### src/rtl/vga_timing_monitor_if.sv
// Bundle between a VGA timing source and its monitor: sync/video inputs plus monitor results.
interface vga_timing_monitor_if #(
    parameter int CW = 11
);
    logic          hsync;
    logic          vsync;
    logic          display_on;
    logic [5:0]    rgb;
    logic          pix_valid;
    logic [9:0]    pix_x;
    logic [9:0]    pix_y;
    logic [CW-1:0] line_len;
    logic [CW-1:0] frame_lines;
    logic          locked;
    logic          err;
    logic [7:0]    err_count;
    logic [15:0]   frame_crc;

    modport master (
        output hsync, vsync, display_on, rgb,
        input  pix_valid, pix_x, pix_y, line_len, frame_lines, locked, err, err_count, frame_crc
    );

    modport slave (
        input  hsync, vsync, display_on, rgb,
        output pix_valid, pix_x, pix_y, line_len, frame_lines, locked, err, err_count, frame_crc
    );
endinterface

### src/rtl/vga_timing_monitor.sv
// VGA timing monitor: rebuilds coordinates, measures geometry, locks and counts violations; VGA_MON_CRC_EN adds a frame CRC.
// Outputs settle 2 clocks after the input edge that causes them; pure sink, no backpressure.
module vga_timing_monitor #(
    parameter int H_TOTAL     = 800,
    parameter int H_ACTIVE    = 640,
    parameter int V_TOTAL     = 525,
    parameter int V_ACTIVE    = 480,
    parameter bit SYNC_NEG    = 1'b1,
    parameter int LOCK_FRAMES = 2,
    parameter int CW          = 11
) (
    input logic                 clk,
    input logic                 reset,
    vga_timing_monitor_if.slave mon
);
    localparam logic [CW-1:0] CNT_MAX    = '1;
    localparam logic [CW-1:0] H_TOTAL_C  = CW'(H_TOTAL);
    localparam logic [CW-1:0] H_ACTIVE_C = CW'(H_ACTIVE);
    localparam logic [CW-1:0] V_TOTAL_C  = CW'(V_TOTAL);
    localparam logic [CW-1:0] V_ACTIVE_C = CW'(V_ACTIVE);
    localparam logic [7:0]    LOCK_C     = 8'(LOCK_FRAMES);

    typedef enum logic [1:0] {SEARCH, ACQUIRE, LOCKED} state_t;

    logic          hs_r, vs_r, de_r, hs_q, vs_q;
    logic          hs_edge, vs_edge, de_rise, de_fall;
    logic          pix_valid;
    logic [9:0]    pix_x, pix_y;
    logic [CW-1:0] hcnt, acnt, lcnt, vcnt, line_len, frame_lines;
    logic [CW-1:0] hcnt_inc, vcnt_now;
    logic          hcnt_sat, line_bad, frame_bad, mismatch;
    state_t        state;
    logic [7:0]    good;
    logic          m, locked, err;
    logic [7:0]    err_count;

    always_ff @(posedge clk) begin
        if (reset) begin
            hs_r <= 1'b0;
            vs_r <= 1'b0;
            de_r <= 1'b0;
            hs_q <= 1'b0;
            vs_q <= 1'b0;
        end else begin
            hs_r <= mon.hsync ^ SYNC_NEG;
            vs_r <= mon.vsync ^ SYNC_NEG;
            de_r <= mon.display_on;
            hs_q <= hs_r;
            vs_q <= vs_r;
        end
    end

    assign hs_edge  = hs_r & ~hs_q;
    assign vs_edge  = vs_r & ~vs_q;
    assign de_rise  = de_r & ~pix_valid;
    assign de_fall  = ~de_r & pix_valid;
    assign hcnt_sat = (hcnt == CNT_MAX);
    assign hcnt_inc = hcnt_sat ? CNT_MAX : hcnt + CW'(1);
    // The line closing on a coincident hsync edge still belongs to the old frame.
    assign vcnt_now = vcnt + CW'(hs_edge && (acnt != '0) && (vcnt != CNT_MAX));
    assign line_bad  = hs_edge && ((hcnt_inc != H_TOTAL_C) || ((acnt != '0) && (acnt != H_ACTIVE_C)));
    assign frame_bad = vs_edge && ((lcnt != V_TOTAL_C) || (vcnt_now != V_ACTIVE_C));
    assign mismatch  = line_bad | frame_bad;

    always_ff @(posedge clk) begin
        if (reset) begin
            hcnt        <= '0;
            acnt        <= '0;
            lcnt        <= '0;
            vcnt        <= '0;
            line_len    <= '0;
            frame_lines <= '0;
            pix_valid   <= 1'b0;
            pix_x       <= '0;
            pix_y       <= '0;
        end else begin
            pix_valid <= de_r;
            if (hs_edge) begin
                hcnt     <= '0;
                line_len <= hcnt_inc;
                acnt     <= CW'(de_r);
            end else begin
                hcnt <= hcnt_inc;
                if (de_r && (acnt != CNT_MAX)) acnt <= acnt + CW'(1);
            end
            if (vs_edge) begin
                frame_lines <= lcnt;
                lcnt        <= CW'(hs_edge);
                vcnt        <= '0;
            end else begin
                vcnt <= vcnt_now;
                if (hs_edge && (lcnt != CNT_MAX)) lcnt <= lcnt + CW'(1);
            end
            if (de_rise) pix_x <= '0;
            else if (de_r) pix_x <= pix_x + 10'd1;
            if (vs_edge) pix_y <= '0;
            else if (de_fall) pix_y <= pix_y + 10'd1;
        end
    end

    always_ff @(posedge clk) begin
        if (reset) begin
            state     <= SEARCH;
            good      <= '0;
            m         <= 1'b0;
            locked    <= 1'b0;
            err       <= 1'b0;
            err_count <= '0;
        end else if (hcnt_sat) begin
            if (state == LOCKED) begin
                err <= 1'b1;
                if (err_count != 8'hFF) err_count <= err_count + 8'd1;
            end
            state  <= SEARCH;
            locked <= 1'b0;
            good   <= '0;
            m      <= 1'b0;
        end else begin
            case (state)
                SEARCH: begin
                    if (vs_edge) begin
                        state <= ACQUIRE;
                        good  <= '0;
                        m     <= 1'b0;
                    end
                end
                ACQUIRE: begin
                    if (vs_edge) begin
                        m <= 1'b0;
                        if (m || mismatch) begin
                            good <= '0;
                        end else begin
                            good <= good + 8'd1;
                            if (good + 8'd1 >= LOCK_C) begin
                                state  <= LOCKED;
                                locked <= 1'b1;
                            end
                        end
                    end else if (line_bad) begin
                        m <= 1'b1;
                    end
                end
                LOCKED: begin
                    if (mismatch) begin
                        err    <= 1'b1;
                        if (err_count != 8'hFF) err_count <= err_count + 8'd1;
                        locked <= 1'b0;
                        state  <= ACQUIRE;
                        good   <= '0;
                        // A mid-frame fault taints the rest of this frame too.
                        m      <= ~vs_edge;
                    end
                end
                default: state <= SEARCH;
            endcase
        end
    end

`ifdef VGA_MON_CRC_EN
    function automatic logic [15:0] crc_step(input logic [15:0] crc, input logic [5:0] sym);
        logic [15:0] c;
        logic [7:0]  b;
        c = crc;
        b = {2'b00, sym};
        for (int i = 7; i >= 0; i--) begin
            if (c[15] ^ b[i]) c = {c[14:0], 1'b0} ^ 16'h1021;
            else              c = {c[14:0], 1'b0};
        end
        return c;
    endfunction

    logic [5:0]  rgb_r;
    logic [15:0] crc_run, frame_crc;

    always_ff @(posedge clk) begin
        if (reset) begin
            rgb_r     <= '0;
            crc_run   <= 16'hFFFF;
            frame_crc <= '0;
        end else begin
            rgb_r <= mon.rgb;
            if (vs_edge) begin
                frame_crc <= crc_run;
                crc_run   <= 16'hFFFF;
            end else if (de_r) begin
                crc_run <= crc_step(crc_run, rgb_r);
            end
        end
    end
    assign mon.frame_crc = frame_crc;
`else
    logic [5:0] unused_rgb;
    assign unused_rgb    = mon.rgb;
    assign mon.frame_crc = '0;
`endif

    assign mon.pix_valid   = pix_valid;
    assign mon.pix_x       = pix_x;
    assign mon.pix_y       = pix_y;
    assign mon.line_len    = line_len;
    assign mon.frame_lines = frame_lines;
    assign mon.locked      = locked;
    assign mon.err         = err;
    assign mon.err_count   = err_count;
endmodule

### src/flat_wrapper.sv
// flat-port wrapper written by rule: the top's interface ports become plain ports
module vga_timing_monitor_flat 
#(
    parameter int H_TOTAL     = 800,
    parameter int H_ACTIVE    = 640,
    parameter int V_TOTAL     = 525,
    parameter int V_ACTIVE    = 480,
    parameter bit SYNC_NEG    = 1'b1,
    parameter int LOCK_FRAMES = 2,
    parameter int CW          = 11
)
  (clk, reset, mon_hsync, mon_vsync, mon_display_on, mon_rgb, mon_pix_valid, mon_pix_x, mon_pix_y, mon_line_len, mon_frame_lines, mon_locked, mon_err, mon_err_count, mon_frame_crc);
  vga_timing_monitor_if #(.CW(CW)) mon_i ();
  input logic clk;
  input logic reset;
  input wire logic [$bits(mon_i.hsync)-1:0] mon_hsync;
  input wire logic [$bits(mon_i.vsync)-1:0] mon_vsync;
  input wire logic [$bits(mon_i.display_on)-1:0] mon_display_on;
  input wire logic [$bits(mon_i.rgb)-1:0] mon_rgb;
  output wire logic [$bits(mon_i.pix_valid)-1:0] mon_pix_valid;
  output wire logic [$bits(mon_i.pix_x)-1:0] mon_pix_x;
  output wire logic [$bits(mon_i.pix_y)-1:0] mon_pix_y;
  output wire logic [$bits(mon_i.line_len)-1:0] mon_line_len;
  output wire logic [$bits(mon_i.frame_lines)-1:0] mon_frame_lines;
  output wire logic [$bits(mon_i.locked)-1:0] mon_locked;
  output wire logic [$bits(mon_i.err)-1:0] mon_err;
  output wire logic [$bits(mon_i.err_count)-1:0] mon_err_count;
  output wire logic [$bits(mon_i.frame_crc)-1:0] mon_frame_crc;
  assign mon_i.hsync = mon_hsync;
  assign mon_i.vsync = mon_vsync;
  assign mon_i.display_on = mon_display_on;
  assign mon_i.rgb = mon_rgb;
  assign mon_pix_valid = mon_i.pix_valid;
  assign mon_pix_x = mon_i.pix_x;
  assign mon_pix_y = mon_i.pix_y;
  assign mon_line_len = mon_i.line_len;
  assign mon_frame_lines = mon_i.frame_lines;
  assign mon_locked = mon_i.locked;
  assign mon_err = mon_i.err;
  assign mon_err_count = mon_i.err_count;
  assign mon_frame_crc = mon_i.frame_crc;
  vga_timing_monitor #(.H_TOTAL(H_TOTAL), .H_ACTIVE(H_ACTIVE), .V_TOTAL(V_TOTAL), .V_ACTIVE(V_ACTIVE), .SYNC_NEG(SYNC_NEG), .LOCK_FRAMES(LOCK_FRAMES), .CW(CW)) u_core (.clk(clk), .reset(reset), .mon(mon_i));
endmodule
### config.mk
export PLATFORM = ihp-sg13g2
export DESIGN_NAME = vga_timing_monitor_flat
export DESIGN_NICKNAME = d
export VERILOG_FILES = /design/src/rtl/vga_timing_monitor_if.sv /design/src/rtl/vga_timing_monitor.sv /design/src/flat_wrapper.sv
export SDC_FILE = /design/constraint.sdc
export NUM_CORES = 1
export LEC_CHECK = 0
export ABC_AREA = 1
export BUFFER_PORTS_ARGS = -buffer_cell sg13g2_buf_2
export CELL_PAD_IN_SITES_DETAIL_PLACEMENT = 1
export CELL_PAD_IN_SITES_GLOBAL_PLACEMENT = 2
export CORE_ASPECT_RATIO = 1.25
export CORE_MARGIN = 25
export CORE_UTILIZATION = 34
export DETAILED_ROUTE_END_ITERATION = 8
export PLACE_DENSITY = 0.79
export SLEW_MARGIN = 25
export SYNTH_ARGS = -nofsm -noshare
export SYNTH_HDL_FRONTEND = slang
export SYNTH_SLANG_ARGS = --single-unit
### constraint.sdc
create_clock -name clk -period 1.8 [get_ports clk]
set_input_delay 0.18 -clock clk [delete_from_list [all_inputs] [get_ports clk]]
set_output_delay 0.18 -clock clk [all_outputs]
set_load 0.01 [all_outputs]
* Word-level counts from Yosys, hierarchy flattened
Cells that the tools add are included.
Storage, ports and cells: register bits after elaboration 113, latch bits 0, RAM bits 0, memory bits (read-only) 0, input port bits 11, output and inout port bits 69, word-level logic and storage cells 121, memories 0
Cells by class: add/subtract/negate cells 8, multipliers 0, div/mod/pow operators 0, magnitude comparators 1, eq/ne operators 17, shift operators 0, multiplexer cells 35, bitwise operators 12, reduce and logical (&&, ||, !) cells 26
Operators with widths (number):
- $mux W8 | 9
- $add A11 B1 Y11 const B | 3
- $ne A11 B10 Y1 const B | 3
- $ne A11 B11 Y1 const B | 3
- $pmux W8 S3 | 1
- $add A10 B1 Y10 const B | 2
- $add A8 B1 Y8 const B | 2
- $mux W1 | 16
- $add A11 B1 Y11 | 1
- $eq A11 B11 Y1 const B | 1
- $mux W11 | 1
- $ne A11 B9 Y1 const B | 1
- $reduce_bool A11 Y1 | 1
- $mux W2 | 5
- $reduce_and A5 Y1 | 2
- $ge A8 B2 Y1 const B | 1
- $ne A2 B1 Y1 const B | 4
- $ne A8 B8 Y1 const B | 1
- $reduce_and A4 Y1 | 2
- $reduce_bool A2 Y1 | 4
- $reduce_or A2 Y1 | 4
- $logic_and A1 B1 Y1 | 7
- $not A1 Y1 | 7
- $pmux W2 S3 | 1
- other kinds (12) | 17

* Logic depth before layout (Yosys ltp)
Gate-level depths: netlist of the first run.
word-level depth 13, gate-level depth with buffers 20, mapped depth without buffers 20

* Worst setup path after synthesis of the first run
Ideal clock, no wire load.
path kind register to register, start reg u_core.hcnt[0], end reg u_core.good[0], setup time 0.127 ns, arrival time 1.728 ns, required time 1.673 ns, setup slack -0.056 ns, cell stages (with the launch flop) 17, buffers on the path 2, period minus slack after synthesis 1.856 ns, cell sequence dfrbpq_1 > nand3_1 > nor2_2 > nand4_1 > nor2_2 > nand3_1 > nor2_2 > nor2b_1 > nand3_1 > nand2_2 > nand3_1 > buf_4 > nand3b_1 > buf_4 > inv_8 > nand2_2 > a21oi_2
Between the ends: cells in the longest elaborated chain, start to end 10, elaborated cells on any way between the ends 14, those cells by class 1 x add/sub; 3 x eq/ne; 4 x mux; 1 x bitwise; 5 x reduce/logical
Ends and longest elaborated chain:
- start: declaration | line vga_timing_monitor.sv:29 | logic [CW-1:0] hcnt, acnt, lcnt, vcnt, line_len, frame_lines;
- start signal: assignment | line vga_timing_monitor.sv:83 | hcnt <= hcnt_inc;
- $add A11 B1 Y11 / $eq A11 B11 Y1 (equally long branches) | line vga_timing_monitor.sv:58, vga_timing_monitor.sv:57
- $mux W11 | line vga_timing_monitor.sv:58 | assign hcnt_inc = hcnt_sat ? CNT_MAX : hcnt + CW'(1);
- $ne A11 B10 Y1 | line vga_timing_monitor.sv:61 | assign line_bad = hs_edge && ((hcnt_inc != H_TOTAL_C) || ((acnt != '0) && (acnt != H_ACTIVE_C)));
- $logic_or A1 B1 Y1 | line vga_timing_monitor.sv:61
- $logic_and A1 B1 Y1 | line vga_timing_monitor.sv:61
- $or A1 B1 Y1 | line vga_timing_monitor.sv:63 | assign mismatch = line_bad | frame_bad;
- $logic_or A1 B1 Y1 | line vga_timing_monitor.sv:130 | if (m || mismatch) begin
- $mux W8 | line vga_timing_monitor.sv:130
- $mux W8 | line vga_timing_monitor.sv:128 | if (vs_edge) begin
- $pmux W8 S3 | line vga_timing_monitor.sv:119 | case (state)
- end signal: assignment | line vga_timing_monitor.sv:133 | good <= good + 8'd1;
- end: declaration | line vga_timing_monitor.sv:33 | logic [7:0] good;
Parallel ways exist; a longest one is shown, timed or not. The select of a mux whose other input is x is not followed. A chain may end at the register's enable or synchronous reset.

* Worst setup path after layout of the first run
start reg u_core.lcnt[0], end reg u_core.lcnt[7]
Between the ends: cells in the longest elaborated chain, start to end 2, elaborated cells on any way between the ends 3, those cells by class 1 x add/sub; 1 x eq/ne; 1 x reduce/logical
Ends and longest elaborated chain:
- start: declaration | line vga_timing_monitor.sv:29
- start signal: assignment | line vga_timing_monitor.sv:88 | lcnt <= CW'(hs_edge);
- start signal: assignment | line vga_timing_monitor.sv:92 | if (hs_edge && (lcnt != CNT_MAX)) lcnt <= lcnt + CW'(1);
- branches (longest 2 deep; another with $add A11 B1 Y11)
Several ways; the timed one is not identified.

==> results of run 1 <==
## metal layers
layer   track usage, %  vias to the layer above  share of wire (%)
Metal1               -                     2845                  -
Metal2           17.14                     2293                 63
Metal3           8.170                       47                 36
Metal4               0                        0                1.3
Metal5               0                        -                  0
## layout by cell type, fill, tap and decap left out
cell / n
buf_16: 16
dlygate4sd3_1: 4
nor3_2: 9
and2_1: 2
buf_4: 4
nand2b_1: 7
inv_8: 2
tiehi: 113
a21oi_2: 14
nor4_1: 1
nor2b_1: 13
buf_8: 35
inv_1: 99
inv_2: 4
nor4_2: 2
xor2_1: 6
tielo: 16
nand2_2: 38
nor2_2: 14
nor3_1: 41
a22oi_1: 1
buf_2: 65
buf_1: 142
a21oi_1: 36
o21ai_1: 30
nand3b_1: 3
and2_2: 2
a21o_1: 5
nor2_1: 83
nor2b_2: 5
nand4_1: 9
nand2_1: 76
xnor2_1: 11
nand3_1: 29
dfrbpq_2: 4
dfrbpq_1: 109
## worst min-delay path: stages, from the launching register on
cell	delay, ps
dfrbpq_1	160
inv_1	40
nor2_1	30
## state kept, by name, summed over array words and instances (netlist names)
| signal | cells |
|---|---|
| u_core.mon.pix_y | 10 |
| u_core.hs_r | 1 |
| u_core.mon.frame_lines | 11 |
| u_core.mon.pix_valid | 1 |
| u_core.vs_q | 1 |
| u_core.de_r | 1 |
| u_core.m | 1 |
| u_core.state | 2 |
| u_core.lcnt | 11 |
| u_core.mon.line_len | 11 |
| u_core.vcnt | 11 |
| u_core.good | 8 |
| u_core.mon.err_count | 8 |
| u_core.mon.err | 1 |
| u_core.mon.pix_x | 10 |
| u_core.hs_q | 1 |
| u_core.vs_r | 1 |
| u_core.hcnt | 11 |
| u_core.mon.locked | 1 |
| u_core.acnt | 11 |
## final cells by class
cell class | instances | share of cell area [%]
Clock buffer | 49 | 10.39
Timing Repair Buffer | 217 | 12.37
Tie cell | 129 | 6.466
Multi-Input combinational cell | 437 | 28.32
Inverter | 90 | 3.609
Clock inverter | 15 | 0.5639
Sequential cell | 113 | 38.28
## logic make-up after synthesis
kind of cell | share of synthesized area (%)
and+or+nand+nor | 26.92
buffers and inverters | 7.619
other | 0.1431
DFF | 54.57
xor gates and xnor gates | 2.432
AOI/OAI and AO/OA | 8.317
## what timing repair did
| item | 4_1_cts | 5_1_grt |
|---|---|---|
| gates resized for setup | 17 | 58 |
| setup endpoints to repair | 19 | 42 |
| setup buffers | 18 | 46 |
| hold buffers | 4 | 0 |
| hold endpoints to repair | 5 | 0 |
| pin swaps | 10 | 21 |
## worst paths after layout
check / from / depth (start not counted) / slack (ps) / end
hold / removal: u_core.vs_r$_SDFF_PP0_ / 2 / 270 / u_core.vs_q$_SDFF_PP0_
setup / recovery: u_core.lcnt[0]$_SDFFE_PP0P_ / 17 / -40 / u_core.lcnt[7]$_SDFFE_PP0P_
hold reg to reg: u_core.vs_r$_SDFF_PP0_ / 2 / 270 / u_core.vs_q$_SDFF_PP0_
setup reg to reg: u_core.lcnt[0]$_SDFFE_PP0P_ / 17 / -40 / u_core.lcnt[7]$_SDFFE_PP0P_
## report_power, final
part	switching (mW)	internal, mW
logic	0.185	0.0867
clock network	1.05	2.65
registers	0.0157	3.46
## stage by stage
step                hold slack (ps)  instance area, um2  setup WS, ps  instances  utilization (%)
CTS                           273.4               13970       0.08016       1010            48.14
global route                  293.5               14480        -216.0       1050            49.88
global placement              263.8               12080        -46.01        924            41.60
finish                        273.1               14480        -43.99       1050            49.88
detailed placement            266.3               12080        -107.0        924            41.60
floorplan                     235.9               11080        -47.91        803                -
==> reports/metrics.cfg, run 1 <==
[status]
status=complete, but fails checks
violations=max-fanout violations, negative setup slack

[sta]
fmax_ghz=0.5423
drv_fanout=1
skew_ps=16.08
fin_crit_sh_pct=102.4
hold_viol_final=0
finalCriticalPeriod_ps=1844
worst_slack_ps=-43.99
setup_viol_count_final=14
tightest_slew_ps=295.8
slew_headroom_pct=88.20
finalSetupTns_ps=-294.6
rsz0062_at_grt=yes
finalMaxSlewViolations=0

[logic_synthesis]
syn_area_um2=10140
yosys.area.top_type=dfrbpq_1
synth_warnings=1
syn_avg_cell_area_um2=15.01
ys_ff_latch=113
synth_area_leaders=dfrbpq_1 55%, nand2_1 7.5%, nor2_1 6.7%
syn-instance-count=676
synth.most_common_cell=dfrbpq_1
synth_cell_type_count=28
synth_common_cells=113 x dfrbpq_1, 105 x nand2_1, 93 x nor2_1
yosysSeqAreaShare_pct=54.57
yosysTopAreaCellShare_pct=54.57
ys.flop_type=dfrbpq_1

[clock_network]
cts-root-buf=buf_8
cts.sinks=113
cts-buffers-inserted=49
htree_levels=5
clock_path_buffers=3
clk_pin_slew_ps=20
cts_tree=built
clock_latency_ps=370

[route]
wl_metal3_mm=8.234
wl_metal2_mm=14.41
route.vias.total=5185
vias_per_cell=4.938
drt_wl_total_mm=22.94
ant_nets=0
wl_per_cell_um=21.85
drtPass1Iterations=4
wl_metal4_um=295
detail_route.iter0.violations=218
route.detailed.drc=0

[floorplan]
core_area_um2=29030
initial_core_util_pct=34.94
die_h_um=243.1
die_area_um2=49720
fp.dieW_um=204.5
taps=0
ios=80
rows=50

[placement]
place.gp.congestion=0.5127
portBuffers=57
dp_hpwl_mm=16.71

[pwr]
total_power_mw=7.446
p_leak_nw=881.5
ir_worst_vdd_uv=9844
p_per_area_nw_per_um2=514.3

[worst_setup_path]
cp_num_buf_inv=12
path_cells=buf_1 -> inv_1 -> nor3_1 -> nand3_1 -> buf_1 -> buf_1 -> buf_1 -> buf_1 -> buf_1 -> buf_1 -> buf_1 -> buf_1 -> buf_1 -> buf_1 -> nor3_1 -> nor2_1 -> nor3_1
required_ps=2040
cp-start-kind=flip-flop
worstPathMaxFanout=3
slowest_delay_ps=180
end_kind=flip-flop
cpMostUsedCell=buf_1
path_class=flip-flop to flip-flop
arrival_ps=2090
critical-path-top-delay-family=buffers and inverters
worst_path_max_delay_cell=dfrbpq_1

[layout]
fill_cells=2071
nets=1048
multiInputGateArea_um2=4101
diodes=0
final-seq-area_um2=5543
drive_gt1_share_pct=20.38
area_growth_pct=42.73

[global_routing]
grt_start_max_net_pins=17
grt_pass1_vias=5354
grt.overflow.total=0
grtUsageTotal_pct=6.064
grt_pass1_wl_mm=34.73
antenna_found_initial=0

[flow_run]
maxCapViolCount=0

[worst_hold_path]
hold_path.class=flip-flop to flip-flop

No activity file was read; power rests on OpenSTA's default activity.
==> run 2, diff against run 1 <==
--- a/config.mk
+++ b/config.mk
@@ -6,7 +6,7 @@
 export NUM_CORES = 1
 export LEC_CHECK = 0
 export ABC_AREA = 1
-export BUFFER_PORTS_ARGS = -buffer_cell sg13g2_buf_2
+export BUFFER_PORTS_ARGS = -buffer_cell sg13g2_buf_4
 export CELL_PAD_IN_SITES_DETAIL_PLACEMENT = 1
 export CELL_PAD_IN_SITES_GLOBAL_PLACEMENT = 2
 export CORE_ASPECT_RATIO = 1.25
==> run 2 against run 1 <==
  * The flow finishes with violations (max-fanout violations)
  * Clock skew fell by 9.1 ps
  * Via count fell by 1.2%
  * Routed wire length fell by 1.6%
==> reports/metrics.cfg, run 2 (synthesis gave the netlist of run 1 again) <==
[pwr]
power_frac_seq_pct=46.4  ; was 46.6%
internal_power_mw=6.228  ; was 6.198 mW
total_power_mw=7.489  ; was 7.446 mW
clkPwrFrac_pct=49.5  ; was 49.7%
ir_worst_vdd_uv=16420  ; was 9844 uV
p_per_area_nw_per_um2=508.3  ; was 514.3 nW/um2
p_sw_mw=1.261  ; was 1.247 mW
p_leak_nw=881.9  ; was 881.5 nW
switching_share_pct=16.83  ; was 16.74%
power_frac_comb_pct=4.1  ; was 3.6%

[worst_setup_path]
reg2reg_from=u_core.hs_r$_SDFF_PP0_  ; was u_core.lcnt[0]$_SDFFE_PP0P_
end_kind=flip-flop  ; unchanged
r2r_slack_ps=5  ; was -40 ps
cp_num_buf_inv=5  ; was 12
r2r_cells=18  ; was 17
cp-start-kind=flip-flop  ; unchanged
rr_endpoint=u_core.mon.err_count[5]$_SDFFE_PP0P_  ; was u_core.lcnt[7]$_SDFFE_PP0P_
required_ps=2040  ; about the same
arrival_ps=2030  ; was 2090 ps
cpMostUsedCell=nand2_2  ; was buf_1
path_depth=18  ; was 17
cp-startpoint=u_core.hs_r$_SDFF_PP0_  ; was u_core.lcnt[0]$_SDFFE_PP0P_
critical-path-top-delay-family=simple AND/OR/NAND/NOR gates  ; was buffers and inverters
worst_path_max_delay_cell=dfrbpq_1  ; unchanged
path_class=flip-flop to flip-flop  ; unchanged
path_cells=inv_1 -> nor2_2 -> buf_1 -> nand4_1 -> nor2_1 -> buf_2 -> nand3_1 -> nand2_2 -> nor2_2 -> nand2_2 -> nand2_2 -> buf_1 -> nand3_1 -> nand2_2 -> nor2b_2 -> buf_8 -> nand2_1 -> a21oi_2  ; was buf_1 -> inv_1 -> nor3_1 -> nand3_1 -> buf_1 -> buf_1 -> buf_1 -> buf_1 -> buf_1 -> buf_1 -> buf_1 -> buf_1 -> buf_1 -> buf_1 -> nor3_1 -> nor2_1 -> nor3_1
critPathCapture=u_core.mon.err_count[5]$_SDFFE_PP0P_  ; was u_core.lcnt[7]$_SDFFE_PP0P_
worstPathMaxFanout=7  ; was 3
slowest_delay_ps=170  ; was 180 ps

[sta]
finalCriticalPeriod_ps=1795  ; was 1844 ps
slew_headroom_pct=86.10  ; was 88.20%
hold_viol_final=0  ; unchanged
tightest_slew_ps=348.4  ; was 295.8 ps
holdWs_ps=280.4  ; was 273.1 ps
fin_crit_sh_pct=99.73  ; was 102.4%
skew_ps=6.949  ; was 16.08 ps
setup_viol_count_final=0  ; was 14
drv_fanout=1  ; unchanged
fmax_ghz=0.5571  ; was 0.5423 GHz
finalMaxSlewViolations=0  ; unchanged
rsz0062_at_grt=yes  ; unchanged

[layout]
design_area_um2=14730  ; was 14480 um2
fin_util_pct=50.75  ; was 49.88%
stdcell_count=1032  ; was 1050
nets=1030  ; was 1048
drive_gt1_share_pct=21.22  ; was 20.38%
area_growth_pct=45.23  ; was 42.73%
diodes=0  ; unchanged
final_cell_mix=120 x buf_1, 113 x tiehi, 110 x dfrbpq_1, 96 x inv_1, 85 x nor2_1  ; was 142 x buf_1, 113 x tiehi, 109 x dfrbpq_1, 99 x inv_1, 83 x nor2_1
final_common_cell=buf_1  ; unchanged

[floorplan]
taps=0  ; unchanged
ios=80  ; unchanged
fp.dieW_um=204.5  ; unchanged
initial_core_util_pct=34.94  ; unchanged
rows=50  ; unchanged
die_area_um2=49720  ; unchanged
core_area_um2=29030  ; unchanged
die_h_um=243.1  ; unchanged

[clock_network]
cts.sinks=113  ; unchanged
cts_tree=built  ; unchanged
clk_pin_slew_ps=20  ; about the same
cts-buffers-inserted=49  ; unchanged
clock_latency_ps=370  ; about the same
cts-root-buf=buf_8  ; unchanged
clock_path_buffers=3  ; unchanged
htree_levels=5  ; unchanged

[route]
wl_metal3_mm=8.158  ; was 8.234 mm
wl_per_cell_um=21.87  ; was 21.85 um
route.vias.total=5124  ; was 5185
detail_route.iter0.violations=239  ; was 218
ant_nets=0  ; unchanged
wl_metal4_um=269  ; was 295 um
vias_per_cell=4.965  ; was 4.938
drtPass1Iterations=4  ; unchanged
drt_wl_total_mm=22.57  ; was 22.94 mm
route.detailed.drc=0  ; unchanged
wl_metal2_mm=14.14  ; was 14.41 mm

[status]
status=complete, but fails checks  ; unchanged
violations=max-fanout violations  ; was max-fanout violations, negative setup slack

[global_routing]
grtUsageTotal_pct=6.271  ; was 6.064%
grt.overflow.total=0  ; unchanged
grt_pass1_vias=5549  ; was 5354
grt_pass1_wl_mm=36.14  ; was 34.73 mm
antenna_found_initial=0  ; unchanged
grt_start_max_net_pins=17  ; unchanged

[placement]
dp.cells=933  ; was 924
dp_hpwl_mm=16.87  ; was 16.71 mm
portBuffers=57  ; unchanged
place.gp.congestion=0.5153  ; was 0.5127
dpl_cell_area_um2=12450  ; was 12080 um2

[flow_run]
maxCapViolCount=0  ; unchanged

[worst_hold_path]
hold_path.class=flip-flop to flip-flop  ; unchanged

-- run 2: cell count changes in the layout (fill, tap and decap cells not counted), sizes merged --
cell	previous run	this run
dlygate4sd3	4	5
buf	262	243
-- run 2: power groups by stage --
stage | clock network, mW | logic, mW | registers (mW)
after global routing | 3.88 | 0.348 | 3.48
final | 3.71 | 0.310 | 3.47
after CTS | 3.75 | 0.288 | 3.47
after global placement | 0 | 0.248 | 3.50
after detailed placement | 0 | 0.257 | 3.50
after floorplan | 0 | 0.151 | 3.50
-- run 2: area by class of cell --
type	count	area (um2)
multi-input combinational	437	4101
fill	2042	14300
sequential	113	5541
clock inverter	15	81.65
timing repair buffer	199	2048
tie	129	936.2
clock buffer	49	1504
inverter	90	520.7
-- run 2: how the worst min path moves through the flow --
stage                      startpoint                endpoint  slack [ps]  cells after the start
2_1_floorplan               mon_hsync  u_core.hs_r$_SDFF_PP0_         240                      1
3_3_place_gp   u_core.vs_r$_SDFF_PP0_  u_core.vs_q$_SDFF_PP0_         260                      2
3_5_place_dp   u_core.vs_r$_SDFF_PP0_  u_core.vs_q$_SDFF_PP0_         280                      2
4_1_cts        u_core.vs_r$_SDFF_PP0_  u_core.vs_q$_SDFF_PP0_         290                      2
5_1_grt                     mon_vsync  u_core.vs_r$_SDFF_PP0_         300                      3
6_report       u_core.vs_r$_SDFF_PP0_  u_core.vs_q$_SDFF_PP0_         280                      2
-- run 2: per-stage QoR --
step | worst slack [ps] | setup TNS, ps
final | 4.936 | 0
after global routing | -173.9 | -2951
after CTS | 0.03131 | 0
after detailed placement | -171.6 | -1817
after global placement | -62.01 | -699.5
after floorplan | -47.91 | -383.3
-- run 2: timing repair --
| action | CTS | global route |
|---|---|---|
| resized for setup | 36 | 44 |
| setup buffers | 14 | 17 |
| hold buffers | 5 | 0 |
| pin swaps | 18 | 31 |
| hold endpoints to repair | 5 | 0 |
| setup endpoints to repair | 20 | 32 |
-- run 2: layer usage --
metal	vias up	part of all wire [%]	global-route usage [%]
Metal5	-	0	0
Metal4	0	1.2	0.03574
Metal3	44	36	8.308
Metal2	2264	63	17.87
Metal1	2816	-	-
-- run 2: worst min-delay path, stage by stage, from the launching register on --
cell	delay [ps]
dfrbpq_1	160
inv_1	40
nor2_1	40
==> run 3, diff against run 2 <==
--- a/config.mk
+++ b/config.mk
@@ -11,10 +11,9 @@
 export CELL_PAD_IN_SITES_GLOBAL_PLACEMENT = 2
 export CORE_ASPECT_RATIO = 1.25
 export CORE_MARGIN = 25
-export CORE_UTILIZATION = 34
+export CORE_UTILIZATION = 37
 export DETAILED_ROUTE_END_ITERATION = 8
-export PLACE_DENSITY = 0.79
-export SLEW_MARGIN = 25
+export PLACE_DENSITY = 0.82
 export SYNTH_ARGS = -nofsm -noshare
 export SYNTH_HDL_FRONTEND = slang
 export SYNTH_SLANG_ARGS = --single-unit
==> constraint.sdc (replaced) <==
create_clock -name clk -period 1.7 [get_ports clk]
set_input_delay 0.17 -clock clk [delete_from_list [all_inputs] [get_ports clk]]
set_output_delay 0.17 -clock clk [all_outputs]
set_load 0.01 [all_outputs]
==> run 3 against run 2 <==
  * The flow finishes with violations (max-fanout violations, negative setup slack)
  * Setup slack got worse by 200 ps
  * Count of clock-buffer cells in the layout unchanged
  * Routed wire length up 1.8%
  * Sequential power up 6.1%
  * Die area decreased by 6.3%
  * Clock skew rose by 3.5 ps
  * Cell count rose by 2.2%
  * Via count up 1.5%
  * Largest power group unchanged
==> reports/metrics.cfg, run 3 (synthesis gave the netlist of run 1 again) <==
[status]
status=complete, but fails checks  ; unchanged
violations=max-fanout violations, negative setup slack  ; was max-fanout violations

[route]
wl_metal2_mm=14.04  ; was 14.14 mm
drtPass1Iterations=4  ; unchanged
wl_per_cell_um=21.78  ; was 21.87 um
route.detailed.drc=0  ; unchanged
wl_metal3_mm=8.575  ; was 8.158 mm
vias_per_cell=4.931  ; was 4.965
detail_route.iter0.violations=263  ; was 239
wl_metal4_um=357  ; was 269 um
ant_nets=0  ; unchanged
drt_wl_total_mm=22.98  ; was 22.57 mm
route.vias.total=5202  ; was 5124

[worst_setup_path]
r2r_slack_ps=-190  ; was 5 ps
reg2reg_from=u_core.hcnt[0]$_SDFF_PP0_  ; was u_core.hs_r$_SDFF_PP0_
cpMostUsedCell=nand3_1  ; was nand2_2
r2r_cells=16  ; was 18
slowest_delay_ps=180  ; was 170 ps
rr_endpoint=u_core.state[0]$_SDFFE_PP0P_  ; was u_core.mon.err_count[5]$_SDFFE_PP0P_
cp_num_buf_inv=4  ; was 5
critical-path-top-delay-family=simple AND/OR/NAND/NOR gates  ; unchanged
worstPathMaxFanout=5  ; was 7
worst_path_max_delay_cell=dfrbpq_2  ; was dfrbpq_1
path_class=flip-flop to flip-flop  ; unchanged
path_cells=nand3_1 -> nor2_2 -> nand4_1 -> o21ai_1 -> buf_1 -> nand3_1 -> nor2_1 -> nand3_1 -> nand2_2 -> buf_2 -> nand3_1 -> buf_2 -> nand3_1 -> buf_1 -> nor3_2 -> nor2_1  ; was inv_1 -> nor2_2 -> buf_1 -> nand4_1 -> nor2_1 -> buf_2 -> nand3_1 -> nand2_2 -> nor2_2 -> nand2_2 -> nand2_2 -> buf_1 -> nand3_1 -> nand2_2 -> nor2b_2 -> buf_8 -> nand2_1 -> a21oi_2
arrival_ps=2130  ; was 2030 ps
required_ps=1940  ; was 2040 ps
end_kind=flip-flop  ; unchanged
cp-start-kind=flip-flop  ; unchanged

[placement]
dp_hpwl_mm=17.36  ; was 16.87 mm
portBuffers=57  ; unchanged
place.gp.congestion=0.5190  ; was 0.5153

[sta]
hold_viol_final=0  ; unchanged
fmax_ghz=0.5280  ; was 0.5571 GHz
holdWs_ps=268.4  ; was 280.4 ps
slew_headroom_pct=85.88  ; was 86.10%
tightest_slew_ps=354.0  ; was 348.4 ps
setup_viol_count_final=21  ; was 0
finalMaxSlewViolations=0  ; unchanged
drv_fanout=1  ; unchanged
skew_ps=10.48  ; was 6.949 ps
rsz0062_at_grt=yes  ; unchanged
fin_crit_sh_pct=111.4  ; was 99.73%
worst_slack_ps=-193.8  ; was 4.936 ps
finalCriticalPeriod_ps=1894  ; was 1795 ps

[layout]
fin_util_pct=55.63  ; was 50.75%
final_common_cell=buf_1  ; unchanged
area_growth_pct=46.61  ; was 45.23%
diodes=0  ; unchanged
nets=1053  ; was 1030
fill_cells=1882  ; was 2042
multiInputGateArea_um2=4042  ; was 4101 um2
final-seq-area_um2=5545  ; was 5541 um2
final_cell_mix=143 x buf_1, 113 x tiehi, 108 x dfrbpq_1, 93 x inv_1, 83 x nor2_1  ; was 120 x buf_1, 113 x tiehi, 110 x dfrbpq_1, 96 x inv_1, 85 x nor2_1
drive_gt1_share_pct=20.47  ; was 21.22%

[clock_network]
cts-root-buf=buf_8  ; unchanged
clk_pin_slew_ps=30  ; was 20 ps
cts.sinks=113  ; unchanged
clock_path_buffers=3  ; unchanged
htree_levels=5  ; unchanged
clock_latency_ps=370  ; about the same
cts_tree=built  ; unchanged
cts-buffers-inserted=49  ; unchanged

[worst_hold_path]
whs_path_depth=2  ; unchanged
hold_end=u_core.vs_q$_SDFF_PP0_  ; unchanged
min_from=u_core.vs_r$_SDFF_PP0_  ; unchanged
hold_path.class=flip-flop to flip-flop  ; unchanged

[floorplan]
ios=80  ; unchanged
fp.dieW_um=198.1  ; was 204.5 um
taps=0  ; unchanged
core_area_um2=26740  ; was 29030 um2
rows=48  ; was 50
die_area_um2=46580  ; was 49720 um2
initial_core_util_pct=37.94  ; was 34.94%
die_h_um=235.1  ; was 243.1 um

[pwr]
p_per_area_nw_per_um2=531.9  ; was 508.3 nW/um2
power_frac_seq_pct=46.5  ; was 46.4%
switching_share_pct=16.78  ; was 16.83%
p_leak_nw=724.3  ; was 881.9 nW
power_frac_comb_pct=3.9  ; was 4.1%
p_sw_mw=1.327  ; was 1.261 mW
total_power_mw=7.911  ; was 7.489 mW
ir_worst_vdd_uv=8614  ; was 16420 uV
clkPwrFrac_pct=49.6  ; was 49.5%
internal_power_mw=6.583  ; was 6.228 mW

[global_routing]
grtUsageTotal_pct=6.823  ; was 6.271%
antenna_found_initial=0  ; unchanged
grt_pass1_wl_mm=36.89  ; was 36.14 mm
grt_pass1_vias=5601  ; was 5549
grt_start_max_net_pins=17  ; unchanged
grt.overflow.total=0  ; unchanged

[flow_run]
maxCapViolCount=0  ; unchanged

## run 3: cell types whose count changed in the layout (fill, tap and decap cells not counted), moves of 2 or more
cell      previous run  this run
nand2_1             75        77
inv_2                7        10
dfrbpq_1           110       108
nor2_1              85        83
a21oi_2             12        14
nor3_2              12         3
dfrbpq_2             3         5
inv_1               96        93
nor2_2              12        14
nand2_2             39        37
nor3_1              38        47
buf_1              120       143
a21oi_1             38        36
## run 3: metrics by stage
stage | instance area [um2] | instances | TNS [ps] | setup slack (ps)
after detailed placement | 12670 | 954 | -4037 | -271.7
after CTS | 14650 | 1048 | -2001 | -137.7
final | 14870 | 1055 | -3145 | -193.8
after global routing | 14870 | 1055 | -6601 | -354.4
after floorplan | 11140 | 803 | -1759 | -147.9
after global placement | 12670 | 954 | -1806 | -136.5
## run 3: worst max-delay path by stage
stage                                    startpoint                                   end  slack (ps)  depth (start not counted)
final                     u_core.hcnt[0]$_SDFF_PP0_          u_core.state[0]$_SDFFE_PP0P_        -190                         16
after floorplan           u_core.hcnt[0]$_SDFF_PP0_           u_core.good[0]$_SDFFE_PP0P_        -150                         16
after CTS                 u_core.hcnt[0]$_SDFF_PP0_           u_core.good[1]$_SDFFE_PP0P_        -140                         16
after detailed placement  u_core.vcnt[1]$_SDFF_PP0_  u_core.mon.err_count[4]$_SDFFE_PP0P_        -270                         15
after global placement    u_core.vcnt[1]$_SDFF_PP0_  u_core.mon.err_count[2]$_SDFFE_PP0P_        -140                         15
after global routing      u_core.hcnt[0]$_SDFF_PP0_          u_core.state[0]$_SDFFE_PP0P_        -350                         16
## run 3: power by group through the flow
stage          sequential [mW]  combinational, mW  clock [mW]
2_1_floorplan             3.71              0.161           0
3_3_place_gp              3.70              0.262           0
3_5_place_dp              3.70              0.272           0
4_1_cts                   3.68              0.296        3.97
5_1_grt                   3.68              0.350        4.14
6_report                  3.68              0.309        3.92
## run 3: worst reg2reg max path: cells and delay by family (launching register included)
| family | cells | stage delay (ps) |
|---|---|---|
| buf+inv | 4 | 430 |
| flops | 1 | 180 |
| compound gates | 1 | 150 |
| simple gates | 11 | 1010 |
## run 3: timing repair
action / in CTS / in global routing
resized for setup: 29 / 37
hold endpoints to repair: 5 / 0
setup endpoints to repair: 25 / 41
hold buffers: 5 / 0
setup buffers: 27 / 18
pin swaps: 20 / 18
## run 3: layout make-up
class                      instances  area share (%)
tie                              129           6.295
inverter                          90           3.587
timing repair buffer             222           14.99
sequential                       113           37.28
multi-input combinational        437           27.18
clock buffer                      49           10.11
clock inverter                    15          0.5490
## run 3: metal layers
layer   GRT usage [%]  part of all wire [%]  up-vias
Metal5              0                     0        -
Metal2          19.05                    61     2293
Metal3          9.216                    37       50
Metal4         0.1622                   1.6        0
Metal1              -                     -     2859
